## src/rtl/interboard_receiver.sv

```systemverilog
// Receiving side of the 4-phase interboard link: synchronizes Request/data,
// assembles four 6-bit words and presents the decoded message with a valid pulse.
module interboard_receiver #(
    parameter logic [3:0]  MSG_RESET      = 4'hF,
    parameter int unsigned TIMEOUT_CYCLES = 1_000_000
) (
    input  logic       clk,
    input  logic       rst,
    input  logic       listen,
    input  logic       req_in,
    input  logic [5:0] data_in,
    output logic       ack_out,
    output logic       ack_oe,
    output logic       interboard_en,
    output logic       interboard_rst,
    output logic [3:0] interboard_msg_type,
    output logic       interboard_move_dir,
    output logic [2:0] interboard_sel_len,
    output logic [2:0] interboard_block_y,
    output logic [4:0] interboard_block_x,
    output logic [5:0] interboard_card,
    output logic       rx_error
);

    localparam logic [1:0] ST_IDLE     = 2'd0;
    localparam logic [1:0] ST_WAIT_REQ = 2'd1;
    localparam logic [1:0] ST_ACK      = 2'd2;
    localparam logic [1:0] ST_DONE     = 2'd3;

    localparam int          CW       = (TIMEOUT_CYCLES > 1) ? $clog2(TIMEOUT_CYCLES) : 1;
    localparam logic [CW-1:0] TMO_LAST = CW'(TIMEOUT_CYCLES - 1);

    logic          req_meta_reg, req_s_reg;
    logic [5:0]    data_meta_reg, data_s_reg;
    logic [1:0]    state_reg, state_next;
    logic [1:0]    wcnt_reg, wcnt_next;
    logic          ack_reg, ack_next;
    logic [CW-1:0] tmo_cnt_reg, tmo_cnt_next;
    logic          capture, done_pulse, timeout, counting;
    logic [5:0]    word_reg [3];
    logic [3:0]    tail_reg;
    logic [21:0]   msg_vec;
    logic          en_reg, rst_pulse_reg, err_reg;

    always_ff @(posedge clk) begin
        if (!rst) begin
            req_meta_reg  <= 1'b0;
            req_s_reg     <= 1'b0;
            data_meta_reg <= '0;
            data_s_reg    <= '0;
        end else begin
            req_meta_reg  <= req_in;
            req_s_reg     <= req_meta_reg;
            data_meta_reg <= data_in;
            data_s_reg    <= data_meta_reg;
        end
    end

    // DONE always completes its pulse; otherwise listen=0 wins, then timeout.
    always_comb begin
        state_next = state_reg;
        wcnt_next  = wcnt_reg;
        ack_next   = ack_reg;
        capture    = 1'b0;
        done_pulse = 1'b0;
        timeout    = 1'b0;
        counting   = (state_reg == ST_ACK) || ((state_reg == ST_WAIT_REQ) && (wcnt_reg != 2'd0));
        if (state_reg == ST_DONE) begin
            done_pulse = 1'b1;
            wcnt_next  = 2'd0;
            ack_next   = 1'b0;
            state_next = listen ? ST_WAIT_REQ : ST_IDLE;
        end else if (!listen) begin
            state_next = ST_IDLE;
            wcnt_next  = 2'd0;
            ack_next   = 1'b0;
        end else if (counting && (tmo_cnt_reg == TMO_LAST)) begin
            timeout    = 1'b1;
            state_next = ST_WAIT_REQ;
            wcnt_next  = 2'd0;
            ack_next   = 1'b0;
        end else begin
            case (state_reg)
                ST_IDLE: begin
                    state_next = ST_WAIT_REQ;
                    wcnt_next  = 2'd0;
                    ack_next   = 1'b0;
                end
                ST_WAIT_REQ: begin
                    if (req_s_reg) begin
                        capture    = 1'b1;
                        ack_next   = 1'b1;
                        state_next = ST_ACK;
                    end
                end
                ST_ACK: begin
                    if (!req_s_reg) begin
                        ack_next = 1'b0;
                        if (wcnt_reg == 2'd3) begin
                            state_next = ST_DONE;
                        end else begin
                            wcnt_next  = wcnt_reg + 2'd1;
                            state_next = ST_WAIT_REQ;
                        end
                    end
                end
                default: state_next = ST_IDLE;
            endcase
        end
    end

    always_comb begin
        tmo_cnt_next = '0;
        if (counting && !timeout && (state_next == state_reg))
            tmo_cnt_next = tmo_cnt_reg + CW'(1);
    end

    always_ff @(posedge clk) begin
        if (!rst) begin
            state_reg   <= ST_IDLE;
            wcnt_reg    <= 2'd0;
            ack_reg     <= 1'b0;
            tmo_cnt_reg <= '0;
        end else begin
            state_reg   <= state_next;
            wcnt_reg    <= wcnt_next;
            ack_reg     <= ack_next;
            tmo_cnt_reg <= tmo_cnt_next;
        end
    end

    // Word slots; the last word contributes only its upper four bits (the low two are padding).
    genvar gi;
    generate
        for (gi = 0; gi < 3; gi = gi + 1) begin : g_word
            always_ff @(posedge clk) begin
                if (!rst)
                    word_reg[gi] <= '0;
                else if (capture && (wcnt_reg == 2'(gi)))
                    word_reg[gi] <= data_s_reg;
            end
        end
    endgenerate

    always_ff @(posedge clk) begin
        if (!rst)
            tail_reg <= '0;
        else if (capture && (wcnt_reg == 2'd3))
            tail_reg <= data_s_reg[5:2];
    end

    assign msg_vec = {word_reg[0], word_reg[1], word_reg[2], tail_reg};

    always_ff @(posedge clk) begin
        if (!rst) begin
            en_reg              <= 1'b0;
            rst_pulse_reg       <= 1'b0;
            err_reg             <= 1'b0;
            interboard_msg_type <= '0;
            interboard_move_dir <= 1'b0;
            interboard_sel_len  <= '0;
            interboard_block_y  <= '0;
            interboard_block_x  <= '0;
            interboard_card     <= '0;
        end else begin
            en_reg        <= done_pulse;
            rst_pulse_reg <= done_pulse && (msg_vec[21:18] == MSG_RESET);
            err_reg       <= timeout;
            if (done_pulse) begin
                interboard_msg_type <= msg_vec[21:18];
                interboard_move_dir <= msg_vec[17];
                interboard_sel_len  <= msg_vec[16:14];
                interboard_block_y  <= msg_vec[13:11];
                interboard_block_x  <= msg_vec[10:6];
                interboard_card     <= msg_vec[5:0];
            end
        end
    end

    assign ack_out        = ack_reg;
    assign ack_oe         = listen;
    assign interboard_en  = en_reg;
    assign interboard_rst = rst_pulse_reg;
    assign rx_error       = err_reg;

endmodule

```

## config.mk

```make
export PLATFORM = asap7
export DESIGN_NAME = interboard_receiver
export DESIGN_NICKNAME = d
export VERILOG_FILES = /design/src/rtl/interboard_receiver.sv
export SDC_FILE = /design/constraint.sdc
export NUM_CORES = 1
export LEC_CHECK = 0
export ABC_AREA = 0
export CORE_MARGIN = 1.2
export CORE_UTILIZATION = 55
export CORNER = TC
export CTS_CLUSTER_SIZE = 30
export DETAILED_ROUTE_END_ITERATION = 8
export DONT_BUFFER_PORTS = 1
export GPL_TIMING_DRIVEN = 0
export PLACE_DENSITY = 0.84
export SYNTH_ARGS = -nofsm -noshare
export SYNTH_HDL_FRONTEND = slang
export SYNTH_SLANG_ARGS = --single-unit
```

## constraint.sdc

```tcl
# times in ps, capacitances in fF
create_clock -name clk -period 640 [get_ports clk]
set_input_delay 160 -clock clk [delete_from_list [all_inputs] [get_ports clk]]
set_output_delay 160 -clock clk [all_outputs]
set_load 2 [all_outputs]
```

==> results of run 1 <==
==> worst register-to-register path, delay by kind of cell (launching register included) <==
kind          cells  stage delay, ps
simple gates      5             245
flops             1              76
xor+xnor          1              37
buf+inv           1              24
==> worst max-delay path by stage <==
| stage | startpoint | end |
|---|---|---|
| final | tmo_cnt_reg[0] | tmo_cnt_reg[19] |
| after global routing | tmo_cnt_reg[0] | tmo_cnt_reg[19] |
| after CTS | tmo_cnt_reg[0] | tmo_cnt_reg[19] |
| after detailed placement | tmo_cnt_reg[0] | tmo_cnt_reg[19] |
| after global placement | tmo_cnt_reg[0] | tmo_cnt_reg[19] |
| after floorplan | tmo_cnt_reg[0] | tmo_cnt_reg[19] |
==> power groups by stage <==
stage / clock network (mW) / logic [mW] / registers (mW)
2_1_floorplan: 0 / 0.00916 / 0.167
6_report: 0.0811 / 0.0104 / 0.160
5_1_grt: 0.0868 / 0.0110 / 0.160
3_5_place_dp: 0 / 0.0104 / 0.167
4_1_cts: 0.0818 / 0.0104 / 0.160
3_3_place_gp: 0 / 0.0103 / 0.167
==> cell usage in the layout, fill, tap and decap left out, types with 5 or more instances in the layout <==
cell type  netlist  layout
AND3x1           8       8
OA211x2         29      29
BUFx2           23      32
AND4x1          15      15
AND2x2          20      20
OA21x2           5       5
DFFHQNx1        86      86
OR4x1           22      22
OR3x1           15      15
NOR2x1           8       8
AO21x1           7       7
INVx1           72      72
OAI21x1         23      23
OR2x2            8       8
NAND2x1         56      56
==> layout make-up <==
class                      instances  area [um^2]  area share (%)
buffer                            24         1.82            3.16
clock buffer                      12         1.01            1.74
clock inverter                     4        0.350           0.606
inverter                          72         3.15            5.46
multi-input combinational        238         24.2            42.0
sequential                        86         25.1            43.4
tap                               72         2.10            3.64
==> kinds of logic after synthesis <==
logic type | after synthesis
AOI/OAI and AO/OA | 68
buffers and inverters | 96
and+or+nand+nor | 163
DFF | 86
xor gates and xnor gates | 7
==> per-stage QoR <==
step	cell area, um^2	utilization (%)
after floorplan	54.3	-
after global placement	56.4	58.7
after detailed placement	56.4	58.7
after CTS	57.7	60.1
after global routing	57.7	60.1
final	57.7	60.1
==> layer usage <==
layer	part of all wire, %	GRT usage [%]	vias to the layer above
M1	-	-	1410
M6	0	0	0
M4	8.7	3.03	30
M2	38	15.3	1855
M3	50	14.6	160
M7	0	0	-
M5	3.1	2.23	0
==> impl_metrics.tcl, run 1 <==
set metrics [dict create \
    path_class "reg2reg" \
    num_antenna_cells 0 \
    pwr-share-comb_pct 4.2 \
    yosys.area.top_type "DFFHQNx1" \
    min_path_type "reg2reg" \
    grt_pass1_wl_um 1440 \
    synth_compound_area_share_pct 14.4 \
    fin_worst_skew_ps 7.39 \
    period_share_pct 61.7 \
    drt_iter0_drc 88 \
    die_w_um 12.3 \
    m2_length_um 330 \
    postCtsSetupRepairBufs 0 \
    power_leakage_nw 52.5 \
    hold_start "data_meta_reg[5]" \
    p_clk_share_pct 32.3 \
    cts.htree.levels 3 \
    routed_wl_um 864 \
    floorplan.initialDensity_pct 56.5 \
    p_seq_share_pct 63.6 \
    synthFlopType "DFFHQNx1" \
    nFillCells 482 \
    fp-row-count 36 \
    synth_nets 430 \
    yosys_warnings 3 \
    hold_depth 2 \
    cap_violations 0 \
    ys_top_cells_by_area "DFFHQNx1 46%, NAND2x1 9.0%, OA211x2 6.2%, INVx1 5.8%, OAI21x1 4.9%" \
    area_growth_pct 6.37 \
    largest_reg_flops 20 \
    slowest_stage "DFFHQNx1" \
    path_clk_slew_ps 43 \
    outcome "complete, no violations" \
    whs_endpoint "data_s_reg[5]" \
    synthAdderAreaFrac_pct 0 \
    synth_common_cells "86 x DFFHQNx1, 72 x INVx1, 56 x NAND2x1" \
    r2r_end "tmo_cnt_reg[19]" \
    finish.net_count 441 \
    root_buffer "BUFx2" \
    mappedNetlistArea_um2 54.3 \
    whs_ps 56.9 \
    seq_area_frac_synth_pct 46.2 \
    crit_required_ps 696 \
    cts.path.max_buffers 2 \
    r2r_start "tmo_cnt_reg[0]" \
    cts_resized 0 \
    cp-end-kind "flop" \
    vias_per_cell 6.80 \
    hold_viol 0 \
    die_h_um 12.3 \
    route.m4.wl_um 75 \
    cp.arrival_ps 450 \
    cp_slowest_stage_delay_ps 76 \
    drive_gt1_share_pct 25.2 \
    path_depth 7 \
    cts_hold_buffers 0 \
    grt_pass1_vias 3159 \
    die_area_um2 152 \
    fin_ws_ps 245 \
    port_buffers 0 \
    pre_cts_ws_ps 251 \
    cp-start-kind "flop" \
    syn_area_per_cell_um2 0.129 \
    switchingPower_mw 0.0630 \
    tightest_slew_ps 88.0 \
    core_area_um2 96.1 \
    path_delay_family "simple AND/OR/NAND/NOR gates" \
    fmax_mhz 2530 \
    rsz0062_at_grt "false" \
    synth.most_common_cell "DFFHQNx1" \
    worstPathBufferInverterCount 1 \
    grt_max_degree 15 \
    fin_crit_ps 395 \
    p_int_mw 0.188 \
    syn_inst 420 \
    async_flop_share_pct 0 \
    power_mw 0.251 \
    wl_m3_um 430 \
    synth_comb_area_leader "simple AND/OR/NAND/NOR gates" \
    cts_made_buffers 9 \
    slew_viol_final 0 \
    gr-total-overflow 0 \
    stdcell_count 508 \
    max-vdd-ir-drop_mv 1.39 \
    synth_top_area_share_pct 46.2 \
    grt_usage_pct 7.20 \
    path_max_fanout 9 \
    yosys.area_share.simple_pct 28.2 \
    worstRegToRegCells 7 \
    setup_viol_count_final 0 \
    crit_path_frequent_cell "OR5x1" \
    drt_pass1_iterations 4 \
    maxSlewHeadroom_pct 72.5 \
    p_per_area_nw_per_um2 4350 \
    detail-route-antenna-nets 0 \
    post-dp-hpwl_um 642 \
    setup_tns_ps 0 \
    place_inst 492 \
    synth_xor_area_share_pct 2.07 \
    vias 3455 \
    cts_num_sinks 86 \
    path_cells "OR5x1 -> BUFx6f -> OR3x1 -> OR5x1 -> OR5x1 -> XOR2x2 -> AND3x2" \
    drcViolationCount 0 \
    num_io_pins 37 \
    routed_wire_length_per_instance_um 1.70 \
    cts_tree "done" \
    clkLatencyLatePin_ps 68 \
    synth_cell_types 27 \
    r2r_setup_slack_ps 245 \
    gp_congestion 0.611 \
    yosys_register_bits 86 \
    p_sw_share_pct 25.1 \
]
Power figures use the tool's default switching activity.
==> run 2, diff against run 1 <==
==> constraint.sdc (replaced) <==
# times in ps, capacitances in fF
create_clock -name clk -period 400 [get_ports clk]
set_input_delay 100 -clock clk [delete_from_list [all_inputs] [get_ports clk]]
set_output_delay 100 -clock clk [all_outputs]
set_load 2 [all_outputs]
==> run 2 against run 1 <==
- clock power is 60% higher
- combinational power is 61% higher
- sequential power is 60% higher
- first-iteration DRC count stayed put
- global-route usage stayed put
- non-clock buffer count is 3 higher
- register-to-register slack worse by 240 ps
- via count is 1.2% lower
- final area is 0.45% higher
- count of clock-buffer cells in the layout stayed put
==> impl_metrics.tcl, run 2 (synthesis gave the netlist of run 1 again) <==
set metrics [dict create \
    outcome "complete, no violations" \
    detail-route-antenna-nets 0 \
    setup_viol_count_final 0 \
    fp-row-count 36 \
    drt_pass1_iterations 4 \
    vias_per_cell 6.68 \
    path_class "reg2reg" \
    fin_crit_ps 392 \
    cts.htree.levels 3 \
    max-vdd-ir-drop_mv 2.22 \
    slew_viol_final 0 \
    cts_num_sinks 86 \
    path_max_fanout 9 \
    cp_slowest_stage_delay_ps 75 \
    hold_viol 0 \
    cts_resized 0 \
    root_buffer "BUFx2" \
    die_w_um 12.3 \
    path_clk_slew_ps 43 \
    num_antenna_cells 0 \
    crit_required_ps 456 \
    placed_area_um2 56.4 \
    hold_depth 1 \
    path_delay_family "simple AND/OR/NAND/NOR gates" \
    cts_tree "done" \
    routed_wire_length_per_instance_um 1.70 \
    worstRegToRegCells 7 \
    p_per_area_nw_per_um2 6940 \
    gp_congestion 0.611 \
    drcViolationCount 0 \
    cp-end-kind "flop" \
    drt_iter0_drc 88 \
    grt_max_degree 15 \
    gr-total-overflow 0 \
    cap_violations 0 \
    routed_wl_um 867 \
    place_inst 492 \
    grt_pass1_vias 3159 \
    worstPathBufferInverterCount 1 \
    stdcell_count 511 \
    mostFrequentLayoutCells "86 x DFFHQNx1, 72 x INVx1, 56 x NAND2x1" \
    cts.path.max_buffers 2 \
    cp.arrival_ps 447 \
    core_area_um2 96.1 \
    period_share_pct 97.9 \
    crit_path_frequent_cell "OR5x1" \
    die_h_um 12.3 \
    grt_pass1_wl_um 1440 \
    maxSlewHeadroom_pct 72.5 \
    finish.net_count 444 \
    clkLatencyLatePin_ps 68 \
    drive_gt1_share_pct 25.7 \
    die_area_um2 152 \
    power_leakage_nw 53.1 \
    layout_commonest_cell "DFFHQNx1" \
    vias 3413 \
    cts_made_buffers 9 \
    path_cells "OR5x1 -> BUFx6f -> OR3x1 -> OR5x1 -> OR5x1 -> XOR2x2 -> AND3x2" \
    post-dp-hpwl_um 642 \
    largest_reg_flops 20 \
    num_io_pins 37 \
    port_buffers 0 \
    slowest_stage "DFFHQNx1" \
    area_growth_pct 6.85 \
    fin_worst_skew_ps 7.32 \
    grt_usage_pct 7.20 \
    cp-start-kind "flop" \
    final_cell_area_um2 58.0 \
    min_path_type "in2reg" \
    tightest_slew_ps 88.0 \
    path_depth 7 \
    fmax_mhz 2550 \
    floorplan.initialDensity_pct 56.5 \
]
## run 2: metrics by stage
step / hold WS [ps] / TNS (ps) / total power, mW / setup WS (ps) / utilization (%)
6_report: 25.4 / 0 / 0.402 / 8.34 / 60.4
3_3_place_gp: 60.8 / 0 / 0.284 / 15.1 / 58.7
4_1_cts: 24.0 / 0 / 0.403 / 6.97 / 60.1
3_5_place_dp: 60.9 / 0 / 0.284 / 11.3 / 58.7
2_1_floorplan: 60.3 / 0 / 0.282 / 25.7 / -
5_1_grt: 18.0 / -0.485 / 0.412 / -0.485 / 60.4
## run 2: where the power goes
group | switching, mW | leakage [nW] | total (mW) | internal [mW]
Sequential | 0.00173 | 18.9 | 0.256 | 0.254
Clock | 0.0884 | 1.43 | 0.130 | 0.0415
Combinational | 0.0108 | 32.8 | 0.0167 | 0.00589
Total | 0.101 | 53.1 | 0.402 | 0.301
## run 2: path summary, 6_finish.rpt
check                                      start               to  slack (ps)
worst min-delay path                      listen         rx_error          25
worst max register to register    tmo_cnt_reg[0]  tmo_cnt_reg[19]           8
worst max-delay path              tmo_cnt_reg[0]  tmo_cnt_reg[19]           8
worst min register to register  data_meta_reg[5]    data_s_reg[5]          57
## run 2: final cells by class
type                            count  area (um^2)
Sequential cell                    86         25.1
Inverter                           72         3.15
Fill cell                         481         38.1
Clock inverter                      4        0.350
Clock buffer                       12         1.01
Tap cell                           72         2.10
Timing Repair Buffer                3        0.262
Buffer                             24         1.82
Multi-Input combinational cell    238         24.2
## run 2: metal layers
| metal | GRT usage [%] | share of wire (%) | wire length, um |
|---|---|---|---|
| M2 | 15.3 | 38 | 328 |
| M3 | 14.6 | 49 | 428 |
| M4 | 3.03 | 9.6 | 83 |
| M5 | 2.23 | 3.1 | 27 |
| M6 | 0 | 0 | 0 |
| M7 | 0 | 0 | 0 |
## run 2: what timing repair did
action / CTS / global route
setup buffers: 0 / 3
endpoints found under the hold margin: 0 / 0
setup endpoints to repair: 0 / 1
hold buffers: 0 / 0
